**config.mk**
```make
export PLATFORM = ihp-sg13g2
export DESIGN_NAME = mux_nto1_stream
export DESIGN_NICKNAME = d
export VERILOG_FILES = /design/src/rtl/mux_nto1_stream.sv
export SDC_FILE = /design/constraint.sdc
export NUM_CORES = 1
export LEC_CHECK = 0
export ABC_CLOCK_PERIOD_IN_PS = 1600
export BUFFER_PORTS_ARGS = -buffer_cell sg13g2_buf_4
export CORE_UTILIZATION = 46
export CTS_CLUSTER_DIAMETER = 40
export CTS_CLUSTER_SIZE = 4
export DETAILED_ROUTE_END_ITERATION = 10
export HOLD_SLACK_MARGIN = 0.15
export PLACE_DENSITY = 0.85
export SLEW_MARGIN = 30
export SYNTH_ARGS = -nofsm -noshare
export SYNTH_HDL_FRONTEND = slang
export SYNTH_SLANG_ARGS = --single-unit
```
**constraint.sdc**
```tcl
create_clock -name clk -period 1.6 [get_ports clk]
set_input_delay 0.08 -clock clk [delete_from_list [all_inputs] [get_ports clk]]
set_output_delay 0.08 -clock clk [all_outputs]
set_load 0.01 [all_outputs]
```
**src/rtl/mux_nto1_stream.sv**
```systemverilog
// mux_nto1_stream: N-input registered stream multiplexer with valid/ready
// handshaking. MODE=0 routes the channel picked by sel. MODE=1 arbitrates
// round-robin among the valid channels, starting from the channel after the
// last winner.
module mux_nto1_stream #(
  parameter int WIDTH  = 32,
  parameter int NUM_IN = 4,
  parameter int MODE   = 0,
  localparam int SELW  = $clog2(NUM_IN)
) (
  input  logic                    clk,
  input  logic                    rst,
  input  logic [NUM_IN*WIDTH-1:0] in_data,
  input  logic [NUM_IN-1:0]       in_valid,
  output logic [NUM_IN-1:0]       in_ready,
  input  logic [SELW-1:0]         sel,
  output logic [WIDTH-1:0]        out_data,
  output logic                    out_valid,
  input  logic                    out_ready,
  output logic [SELW-1:0]         out_ch
);

  // One extra bit so that NUM_IN itself and pointer+offset sums are representable.
  localparam logic [SELW:0]   NUM_IN_W = (SELW+1)'(NUM_IN);
  localparam logic [SELW-1:0] LAST_CH  = SELW'(NUM_IN - 1);

  logic [WIDTH-1:0]  ch_data [NUM_IN];
  logic [NUM_IN-1:0] grant;
  logic [SELW-1:0]   grant_idx;
  logic              grant_any;
  logic [SELW:0]     scan_sum;
  logic [SELW-1:0]   scan_idx;
  logic              load_en;
  logic              xfer;

  logic [WIDTH-1:0]  out_data_reg;
  logic              out_valid_reg;
  logic [SELW-1:0]   out_ch_reg;
  logic [SELW-1:0]   rr_ptr_reg;
  logic [SELW-1:0]   rr_ptr_next;

  // The slot can take a new word when it is empty or being drained this cycle.
  assign load_en = !out_valid_reg | out_ready;

  genvar gi;
  generate
    for (gi = 0; gi < NUM_IN; gi++) begin : g_chan
      assign ch_data[gi]  = in_data[gi*WIDTH +: WIDTH];
      assign in_ready[gi] = grant[gi] & load_en;
    end
  endgenerate

  // Grant selection: external select, or a wrapping scan upward from rr_ptr.
  always_comb begin
    grant     = '0;
    grant_idx = '0;
    grant_any = 1'b0;
    scan_sum  = '0;
    scan_idx  = '0;
    if (MODE == 0) begin
      // An out-of-range select grants nothing, so no channel is ever ready.
      if ({1'b0, sel} < NUM_IN_W) begin
        grant[sel] = 1'b1;
        grant_idx  = sel;
        grant_any  = 1'b1;
      end
    end else begin
      for (int k = 0; k < NUM_IN; k++) begin
        scan_sum = {1'b0, rr_ptr_reg} + (SELW+1)'(k);
        if (scan_sum >= NUM_IN_W) begin
          scan_sum = scan_sum - NUM_IN_W;
        end
        scan_idx = scan_sum[SELW-1:0];
        if (!grant_any && in_valid[scan_idx]) begin
          grant[scan_idx] = 1'b1;
          grant_idx       = scan_idx;
          grant_any       = 1'b1;
        end
      end
    end
  end

  // A transfer needs a granted channel that is valid while the slot can load.
  assign xfer = grant_any & in_valid[grant_idx] & load_en;

  // Next round-robin start: the channel just after the winner, wrapping.
  assign rr_ptr_next = (grant_idx == LAST_CH) ? '0 : grant_idx + 1'b1;

  // Output slot and round-robin pointer; reset empties the slot immediately.
  always_ff @(posedge clk or posedge rst) begin
    if (rst) begin
      out_data_reg  <= '0;
      out_valid_reg <= 1'b0;
      out_ch_reg    <= '0;
      rr_ptr_reg    <= '0;
    end else begin
      if (xfer) begin
        out_data_reg  <= ch_data[grant_idx];
        out_ch_reg    <= grant_idx;
        out_valid_reg <= 1'b1;
      end else if (out_ready) begin
        out_valid_reg <= 1'b0;
      end
      if (MODE != 0 && xfer) begin
        rr_ptr_reg <= rr_ptr_next;
      end
    end
  end

  assign out_data  = out_data_reg;
  assign out_valid = out_valid_reg;
  assign out_ch    = out_ch_reg;

endmodule

```
==> results of run 1 <==
[stage by stage]
stage | instances | setup WS, ns
floorplan | 129 | 0.681
global placement | 313 | 0.346
detailed placement | 313 | 0.319
CTS | 330 | 0.355
global route | 330 | 0.287
finish | 330 | 0.349
[power by group]
part / internal [mW] / switching, mW
clock: 0.215 / 0.201
combinational: 0.606 / 0.272
sequential: 1.46 / 0.0798
total: 2.28 / 0.553
[layer usage]
layer,part of all wire,wire length (um)
Metal4,0.0024,27
Metal5,0,0
Metal2,0.50,5790
Metal3,0.49,5660
[cell usage after synthesis (all sizes together)]
cell and count:
mux2 36, dfrbpq 35, mux4 32, buf 11
nand2 4, inv 2, nor2 2, nor3 2
nand2b 1, nand3 1, nand3b 1, nor2b 1
or2 1
[final timing paths]
kind | start | end | slack, ns | depth (start not counted)
worst max-delay path | out_ready | out_data[18] | 0.35 | 8
worst min-delay path | in_valid[1] | out_ch[0] | 0.18 | 4
worst max register to register | out_valid | out_data[18] | 0.50 | 6
worst min register to register | out_ch[0] | out_ch[0] | 0.30 | 2
max in group asynchronous | rst | out_data[23] | 0.59 | 5
min in group asynchronous | rst | out_data[9] | 0.52 | 3
[kinds of logic after synthesis]
| group | count (synthesis) |
|---|---|
| mux | 68 |
| flops | 35 |
| simple gates | 13 |
| buf+inv | 13 |
[cell usage in the layout, fill, tap and decap left out]
cell,synthesis,final
nand3_1,1,1
dfrbpq_1,35,35
buf_4,0,184
nor3_1,2,2
dlygate4sd3_1,0,3
nor2b_1,1,1
nand2_1,3,3
mux4_1,32,32
mux2_1,36,36
nor2_1,2,2
inv_1,2,7
buf_1,4,16
nand3b_1,1,1
buf_2,3,3
nand2_2,1,1
buf_8,3,1
or2_1,1,1
nand2b_2,1,1
[layout make-up]
type | instances | area (um^2) | area share
clock buffers | 9 | 131 | 0.0197
flip-flops and latches | 35 | 1710 | 0.259
clock inverters | 5 | 27.2 | 0.00410
repair buffers | 198 | 2760 | 0.416
multi-input cells | 81 | 1990 | 0.300
inverters | 2 | 10.9 | 0.00164
[critical path, delay by kind of cell]
kind          cells  cell delay [ns]
buf+inv           4             0.73
mux               1             0.19
simple gates      3             0.35
==> key figures, run 1 <==
Floorplanning
  • Core area: 7970 um^2
  • Tap cells: 0
  • Die outline width: 127 um
  • # rows: 23
  • Die ar.: 16,100 um^2
  • I/O pin cnt: 176
  • Die boundary height: 127 um
  • Initial Utilization: 0.488

Routing
  • Total number of vias: 1,782
  • Post-route ant nets: 0
  • DR pass1 iterations: 4
  • Drt total wl: 11.5 mm
  • Iter 0 DRT Violations: 74
  • Detail-routed net length per standard cell: 34.8 um
  • Via-per-instance ratio: 5.40
  • Number of remaining DRC errors: 0

Clock network
  • Number of buffers inserted to repair setup after CTS: 0
  • CTS clk-pin slew, worst paths: 0.04 ns
  • CTS root buffer: buf_4
  • Hold-fix buffers, CTS: 3
  • Number of clock sinks seen by CTS: 35
  • Post-cts sizing count: 0
  • CTS tree: done
  • Number of buffers between clock root and the deepest sink: 2
  • Clock latency of the later-clocked register in the worst-skew pair: 0.22 ns
  • Deepest level of the CTS H-tree: 3
  • CTS Buf Count: 9

GRT
  • Grt total ovfl: 0
  • Metal4 track demand over resource: 0
  • Top Usage Layer GRT: Metal2
  • Global Route Metal3 Usage: 0.167
  • First-pass GRT wire length: 16.4 mm
  • Initial antenna violation count: 0
  • Largest net degree at the start of global routing: 9
  • Via count of the first global-routing pass: 2,099
  • Global routing usage on Metal2: 0.227
  • Global-route total usage across every layer: 0.0969

Finish
  • Final Net Count: 464
  • Number of inserted filler cells in the final layout: 288
  • Area growth from synthesis to layout: 70.5%
  • Layout cell share with drive strength beyond 1: 0.576
  • Design Area, Final: 6630 um^2
  • Number of flip-flops under the largest register name: 32
  • Antenna diode count: 0
  • Utilization after layout: 0.832

Critical path
  • Arrival time of the worst setup path: 1.35 ns
  • Crit Path Class: in2reg
  • Critical path, cell by cell: dlygate4sd3_1 > buf_4 > nand2b_2 > nand3b_1 > nand2_2 > buf_8 > buf_1 > mux2_1
  • Kind of capture point of the worst setup path: flip-flop
  • CP Launch Type: input port
  • Crit path required time: 1.70 ns
  • Maximum single-stage delay on the critical path: 0.36 ns
  • CP max-delay cell: dlygate4sd3_1
  • Critical Path Fanout Max: 8

Timing
  • Final Hold Fails: 0
  • Crit share post-route: 0.782
  • Slew at the pin closest to its max-slew limit: 0.384 ns
  • Final setup violation count: 0
  • Max-Slew Margin vs Limit: 0.847
  • Max-fanout violation count: 0
  • Setup repair after global routing missed its margin: no
  • Setup TNS: 0 ns
  • Max Clock Freq: 0.800 GHz
  • Min Hold Slack: 0.184 ns
  • Worst clock skew on the final layout: 0.00559 ns
  • Pins over their slew limit: 0
  • Final critical delay including setup and external delays: 1.25 ns

Yosys
  • Proportion of netlist area held by the largest area contributor: 0.441
  • Portion of the post-synthesis area used by sequential elements: 0.441
  • Number of instances in the synthesized netlist: 129
  • Dominant cells by area after synthesis: dfrbpq_1 44%, mux4_1 31%, mux2_1 17%, buf_8 1.8%, buf_16 1.2%
  • Largest area contributor in the netlist: dfrbpq_1
  • Area share of xor/xnor cells in the synthesized design: 0
  • Area share of and/or/nand/nor cells after synthesis: 0.0308
  • Total of warnings raised by yosys: 1
  • Largest family of logic cells by synthesized area: multiplexers
  • Post-Syn Area per Cell: 30.2 um^2
  • Mux cell area share after synthesis: 0.481
  • Distinct cell type count after synthesis: 17
  • Post-synthesis compound-gate area fraction: 0
  • Total nets after synthesis: 266
  • Total of flip-flops plus latches after synthesis: 35
  • Cell area after technology mapping: 3890 um^2

Status
  • Outcome: finished clean

Placement
  • Half-perimeter wire length of the detailed placement result: 10.2 mm
  • Number of input and output port buffers inserted: 175
  • RePlAce Congestion: 0.615
  • Placement-stage cell area: 6420 um^2

Min path
  • Hold WC Path Type: in2reg

Power
  • Power per unit of standard cell area: 427 nW/um^2
  • Leakage power: 158 nW
  • Max VDD drop: 2.34 mV
  • Power Total: 2.83 mW

Job
  • Max Cap Violations: 0
Power figures use the tool's default switching activity.
==> run 2: changes to the inputs <==
--- a/config.mk
+++ b/config.mk
@@ -5,14 +5,14 @@
 export SDC_FILE = /design/constraint.sdc
 export NUM_CORES = 1
 export LEC_CHECK = 0
-export ABC_CLOCK_PERIOD_IN_PS = 1600
+export ABC_CLOCK_PERIOD_IN_PS = 1200
 export BUFFER_PORTS_ARGS = -buffer_cell sg13g2_buf_4
-export CORE_UTILIZATION = 46
+export CORE_UTILIZATION = 43
 export CTS_CLUSTER_DIAMETER = 40
 export CTS_CLUSTER_SIZE = 4
 export DETAILED_ROUTE_END_ITERATION = 10
 export HOLD_SLACK_MARGIN = 0.15
-export PLACE_DENSITY = 0.85
+export PLACE_DENSITY = 0.8
 export SLEW_MARGIN = 30
 export SYNTH_ARGS = -nofsm -noshare
 export SYNTH_HDL_FRONTEND = slang
==> constraint.sdc (replaced) <==
create_clock -name clk -period 1.2 [get_ports clk]
set_input_delay 0.06 -clock clk [delete_from_list [all_inputs] [get_ports clk]]
set_output_delay 0.06 -clock clk [all_outputs]
set_load 0.01 [all_outputs]
==> key figures, run 2 (synthesized netlist as in run 1, its figures left out) <==
Status
  • Outcome: finished clean

Finish
  • Utilization after layout: 0.777
  • Final Net Count: 469
  • Design Area, Final: 6670 um^2
  • Number of flip-flops under the largest register name: 32
  • Most common cell after layout, fill and taps aside: buf_4
  • Area growth from synthesis to layout: 71.5%
  • Area used by multi-input combinational logic: 1990 um^2
  • Commonest cells after routing, fill and taps aside: 184 x buf_4, 36 x mux2_1, 35 x dfrbpq_1, 32 x mux4_1, 20 x buf_1
  • Antenna diode count: 0
  • Number of inserted filler cells in the final layout: 346
  • Sequential cell area: 1710 um^2
  • Non-filler cells, final: 335
  • Layout cell share with drive strength beyond 1: 0.564

Timing
  • Crit share post-route: 0.990
  • Worst clock skew on the final layout: 0.00562 ns
  • Max Clock Freq: 0.842 GHz
  • Final setup violation count: 0
  • Max-fanout violation count: 0
  • Final Hold Fails: 0
  • Setup WS post-layout: 0.0117 ns
  • Slew at the pin closest to its max-slew limit: 0.402 ns
  • Min Hold Slack: 0.194 ns
  • Pins over their slew limit: 0
  • Final critical delay including setup and external delays: 1.19 ns
  • Setup repair after global routing missed its margin: yes
  • Max-Slew Margin vs Limit: 0.840

Critical path
  • CP max-delay cell: dlygate4sd3_1
  • Start of the worst register-to-register path: out_valid
  • Arrival time of the worst setup path: 1.29 ns
  • CP Launch Type: input port
  • Crit path required time: 1.30 ns
  • Depth of the most critical reg-to-reg path: 5
  • Top cell family by delay on the critical path: buffers and inverters
  • Critical path, cell by cell: dlygate4sd3_1 > buf_4 > nand2b_2 > nand3b_1 > nand2_2 > buf_1 > mux2_1
  • Kind of capture point of the worst setup path: flip-flop
  • Slack of the worst reg-to-reg path: 0.13 ns
  • Critical Path Fanout Max: 8
  • Critical path buffer and inverter count: 3
  • Maximum single-stage delay on the critical path: 0.35 ns
  • Crit Path Class: in2reg
  • R2R Path End: out_data[0]

Placement
  • Worst slack after detailed placement: 0.0757 ns
  • Number of input and output port buffers inserted: 175
  • Placed Cells incl. Taps: 316
  • Placement-stage cell area: 6430 um^2
  • RePlAce Congestion: 0.636
  • Half-perimeter wire length of the detailed placement result: 10.5 mm

GRT
  • Grt total ovfl: 0
  • Largest net degree at the start of global routing: 9
  • Via count of the first global-routing pass: 2,189
  • First-pass GRT wire length: 17.2 mm
  • Initial antenna violation count: 0
  • Global-route total usage across every layer: 0.0954

Floorplanning
  • Die boundary height: 130 um
  • Tap cells: 0
  • Die ar.: 16,900 um^2
  • # rows: 24
  • Die outline width: 130 um
  • Initial Utilization: 0.453
  • Core area: 8580 um^2
  • I/O pin cnt: 176

Routing
  • Iter 0 DRT Violations: 64
  • Via-per-instance ratio: 5.45
  • Number of remaining DRC errors: 0
  • Total number of vias: 1,825
  • Detail-routed net length per standard cell: 35.3 um
  • Drt total wl: 11.8 mm
  • DR pass1 iterations: 4
  • Post-route ant nets: 0

Clock network
  • CTS tree: done
  • Number of buffers inserted to repair setup after CTS: 0
  • CTS root buffer: buf_4
  • Post-cts sizing count: 0
  • Number of buffers between clock root and the deepest sink: 2
  • CTS Buf Count: 9
  • Clock latency of the later-clocked register in the worst-skew pair: 0.22 ns
  • Deepest level of the CTS H-tree: 3
  • CTS clk-pin slew, worst paths: 0.04 ns
  • Number of clock sinks seen by CTS: 35

Min path
  • Hold WC Path Type: in2reg
  • Launch instance of the worst min-delay path: in_data[72]
  • WHS Path Cells: 3
  • Endpoint, Worst Hold: out_data[8]

Power
  • Power per unit of standard cell area: 567 nW/um^2
  • Leakage power: 190 nW
  • Max VDD drop: 6.07 mV

Job
  • Max Cap Violations: 0
[run 2: cell count changes in the layout (fill, tap and decap cells not counted), sizes merged]
| cell | previous run | this run |
|---|---|---|
| buf | 204 | 207 |
| dlygate4sd3 | 3 | 5 |
[run 2: stage by stage]
| stage | total power, mW | TNS, ns |
|---|---|---|
| 2_1_floorplan | 2.54 | 0 |
| 4_1_cts | 3.82 | 0 |
| 6_report | 3.78 | 0 |
| 3_3_place_gp | 3.24 | 0 |
| 5_1_grt | 3.95 | -0.430 |
| 3_5_place_dp | 3.25 | 0 |
[run 2: cell type report]
type	count	area share
clock buffer	9	0.0196
clock inverter	5	0.00408
multi-input combinational	81	0.299
inverter	2	0.00163
timing repair buffer	203	0.419
sequential	35	0.257
[run 2: worst max path at each step]
stage / from / end / slack (ns) / cells past startpoint
2_1_floorplan: sel[1] / out_data[24] / 0.30 / 4
3_3_place_gp: sel[1] / out_data[12] / 0.11 / 5
3_5_place_dp: sel[1] / out_data[7] / 0.08 / 6
4_1_cts: out_ready / out_data[0] / 0.01 / 7
5_1_grt: out_ready / out_data[1] / -0.04 / 7
6_report: out_ready / out_data[0] / 0.01 / 7
[run 2: repair_timing]
action	4_1_cts	5_1_grt
hold buffers	5	0
endpoints found under the setup margin	0	16
endpoints found under the hold margin	5	0
[run 2: worst reg2reg max path, stage by stage (launching register included)]
cell and delay, ns:
dfrbpq_1 0.20, nand2b_2 0.05, nand3b_1 0.13, nand2_2 0.13, buf_1 0.23, mux2_1 0.21
[run 2: power by group]
part	internal [mW]	total (mW)	switching, mW
combinational	0.808	1.17	0.359
clock	0.287	0.558	0.271
sequential	1.95	2.06	0.112
total	3.04	3.78	0.742
[run 2: routing by layer]
metal | routed length (um) | GRT usage
Metal2 | 5830 | 0.216
Metal3 | 5830 | 0.170
Metal4 | 169 | 0.00165
Metal5 | 0 | 0
==> run 3: changes to the inputs <==
--- a/config.mk
+++ b/config.mk
@@ -5,7 +5,7 @@
 export SDC_FILE = /design/constraint.sdc
 export NUM_CORES = 1
 export LEC_CHECK = 0
-export ABC_CLOCK_PERIOD_IN_PS = 1200
+export ABC_CLOCK_PERIOD_IN_PS = 1250
 export BUFFER_PORTS_ARGS = -buffer_cell sg13g2_buf_4
 export CORE_UTILIZATION = 43
 export CTS_CLUSTER_DIAMETER = 40
==> constraint.sdc (replaced) <==
create_clock -name clk -period 1.25 [get_ports clk]
set_input_delay 0.0625 -clock clk [delete_from_list [all_inputs] [get_ports clk]]
set_output_delay 0.0625 -clock clk [all_outputs]
set_load 0.01 [all_outputs]
==> key figures, run 3 (synthesized netlist as in run 1, its figures left out) <==
Critical path
  • Crit path required time: 1.36 ns
  • Depth of the most critical reg-to-reg path: 5
  • Crit Path Class: in2reg
  • Critical Path Fanout Max: 8
  • Slack of the worst reg-to-reg path: 0.24 ns
  • CP Launch Type: input port
  • Cell with the most instances on the worst path: buf_1
  • Maximum single-stage delay on the critical path: 0.35 ns
  • Critical path, cell by cell: dlygate4sd3_1 > buf_4 > buf_1 > buf_1 > mux4_1 > mux2_1
  • CP max-delay cell: dlygate4sd3_1
  • Kind of capture point of the worst setup path: flip-flop
  • R2R Path End: out_data[7]
  • Start of the worst register-to-register path: out_valid
  • Arrival time of the worst setup path: 1.29 ns

Finish
  • Area used by multi-input combinational logic: 1990 um^2
  • Commonest cells after routing, fill and taps aside: 184 x buf_4, 36 x mux2_1, 35 x dfrbpq_1, 32 x mux4_1, 15 x buf_1
  • Design Area, Final: 6670 um^2
  • Layout cell share with drive strength beyond 1: 0.578
  • Most common cell after layout, fill and taps aside: buf_4
  • Number of inserted filler cells in the final layout: 328
  • Antenna diode count: 0
  • Final Net Count: 466
  • Sequential cell area: 1710 um^2
  • Area growth from synthesis to layout: 71.5%
  • Number of flip-flops under the largest register name: 32

Job
  • Max Cap Violations: 0

Floorplanning
  • Core area: 8580 um^2
  • I/O pin cnt: 176
  • Initial Utilization: 0.453
  • Tap cells: 0
  • # rows: 24
  • Die outline width: 130 um
  • Die boundary height: 130 um
  • Die ar.: 16,900 um^2

Status
  • Outcome: finished clean

Timing
  • Setup repair after global routing missed its margin: no
  • Max Clock Freq: 0.846 GHz
  • Final critical delay including setup and external delays: 1.18 ns
  • Slew at the pin closest to its max-slew limit: 0.423 ns
  • Final setup violation count: 0
  • Worst clock skew on the final layout: 0.00123 ns
  • Setup TNS: 0 ns
  • Max-Slew Margin vs Limit: 0.831
  • Max-fanout violation count: 0
  • Final Hold Fails: 0
  • Pins over their slew limit: 0
  • Crit share post-route: 0.946

GRT
  • Global routing usage on Metal2: 0.240
  • Grt total ovfl: 0
  • First-pass GRT wire length: 17.3 mm
  • Global Route Metal3 Usage: 0.157
  • Via count of the first global-routing pass: 2,141
  • Top Usage Layer GRT: Metal2
  • Initial antenna violation count: 0
  • Metal4 track demand over resource: 0
  • Global-route total usage across every layer: 0.0968
  • Largest net degree at the start of global routing: 9

Min path
  • Launch instance of the worst min-delay path: in_data[81]
  • Hold WC Path Type: in2reg
  • Endpoint, Worst Hold: out_data[17]
  • WHS Path Cells: 3

Clock network
  • Number of buffers between clock root and the deepest sink: 2
  • CTS clk-pin slew, worst paths: 0.04 ns
  • Number of clock sinks seen by CTS: 35
  • Deepest level of the CTS H-tree: 3
  • CTS Buf Count: 9
  • CTS tree: done
  • Clock latency of the later-clocked register in the worst-skew pair: 0.22 ns
  • CTS root buffer: buf_4

Routing
  • DR pass1 iterations: 6
  • Via-per-instance ratio: 5.56
  • Iter 0 DRT Violations: 77
  • Detail-routed net length per standard cell: 35.9 um
  • Number of remaining DRC errors: 0
  • Drt total wl: 11.9 mm
  • Total number of vias: 1,845
  • Post-route ant nets: 0

Power
  • Max VDD drop: 3.07 mV
  • Leakage power: 194 nW
  • Power per unit of standard cell area: 547 nW/um^2

Placement
  • Half-perimeter wire length of the detailed placement result: 10.5 mm
  • Placement-stage cell area: 6450 um^2
  • Number of input and output port buffers inserted: 175
  • RePlAce Congestion: 0.634
run 3: cell types whose count changed in the layout (fill, tap and decap cells not counted):
cell and delta:
buf_1 -5, buf_2 +1, buf_8 +2, dlygate4sd3_1 -1
run 3: worst max path at each step:
stage | slack (ns) | startpoint | depth (start not counted) | to
2_1_floorplan | 0.35 | sel[1] | 4 | out_data[24]
3_3_place_gp | 0.15 | sel[1] | 6 | out_data[26]
3_5_place_dp | 0.13 | sel[1] | 6 | out_data[30]
4_1_cts | 0.06 | sel[0] | 6 | out_data[12]
5_1_grt | 0.03 | sel[0] | 6 | out_data[10]
6_report | 0.07 | sel[0] | 6 | out_data[12]
run 3: routing by layer:
layer | wire length (um) | vias up
Metal1 | - | 983
Metal2 | 6360 | 844
Metal3 | 5490 | 18
Metal4 | 63 | 0
Metal5 | 0 | -
run 3: report_power, final:
part | switching [mW] | internal [mW]
logic | 0.358 | 0.784
registers | 0.105 | 1.87
clock network | 0.260 | 0.275
total | 0.722 | 2.93
run 3: through the flow:
stage | utilization | setup WS (ns) | hold WS [ns] | power [mW] | cells
6_report | 0.778 | 0.0681 | 0.188 | 3.65 | 332
5_1_grt | 0.778 | 0.0279 | 0.164 | 3.82 | 332
4_1_cts | 0.776 | 0.0611 | 0.163 | 3.68 | 331
3_5_place_dp | 0.752 | 0.125 | 0.283 | 3.13 | 314
3_3_place_gp | 0.752 | 0.152 | 0.281 | 3.11 | 314
2_1_floorplan | - | 0.348 | 0.231 | 2.44 | 129
run 3: final cells by class:
type	instances	share of cell area
Clock buffer	9	0.0196
Clock inverter	5	0.00408
Inverter	2	0.00163
Multi-Input combinational cell	81	0.299
Sequential cell	35	0.257
Timing Repair Buffer	200	0.419
run 3: critical path: cells and delay by family:
family	cells	cell delay [ns]
multiplexers	2	0.31
buffers and inverters	4	0.91
run 3: repair_timing:
| item | CTS | global route |
|---|---|---|
| setup endpoints to repair | 0 | 3 |
| hold buffers | 3 | 1 |
| gates resized for setup | 0 | 1 |
| hold endpoints to repair | 4 | 2 |
| setup buffers | 0 | 0 |
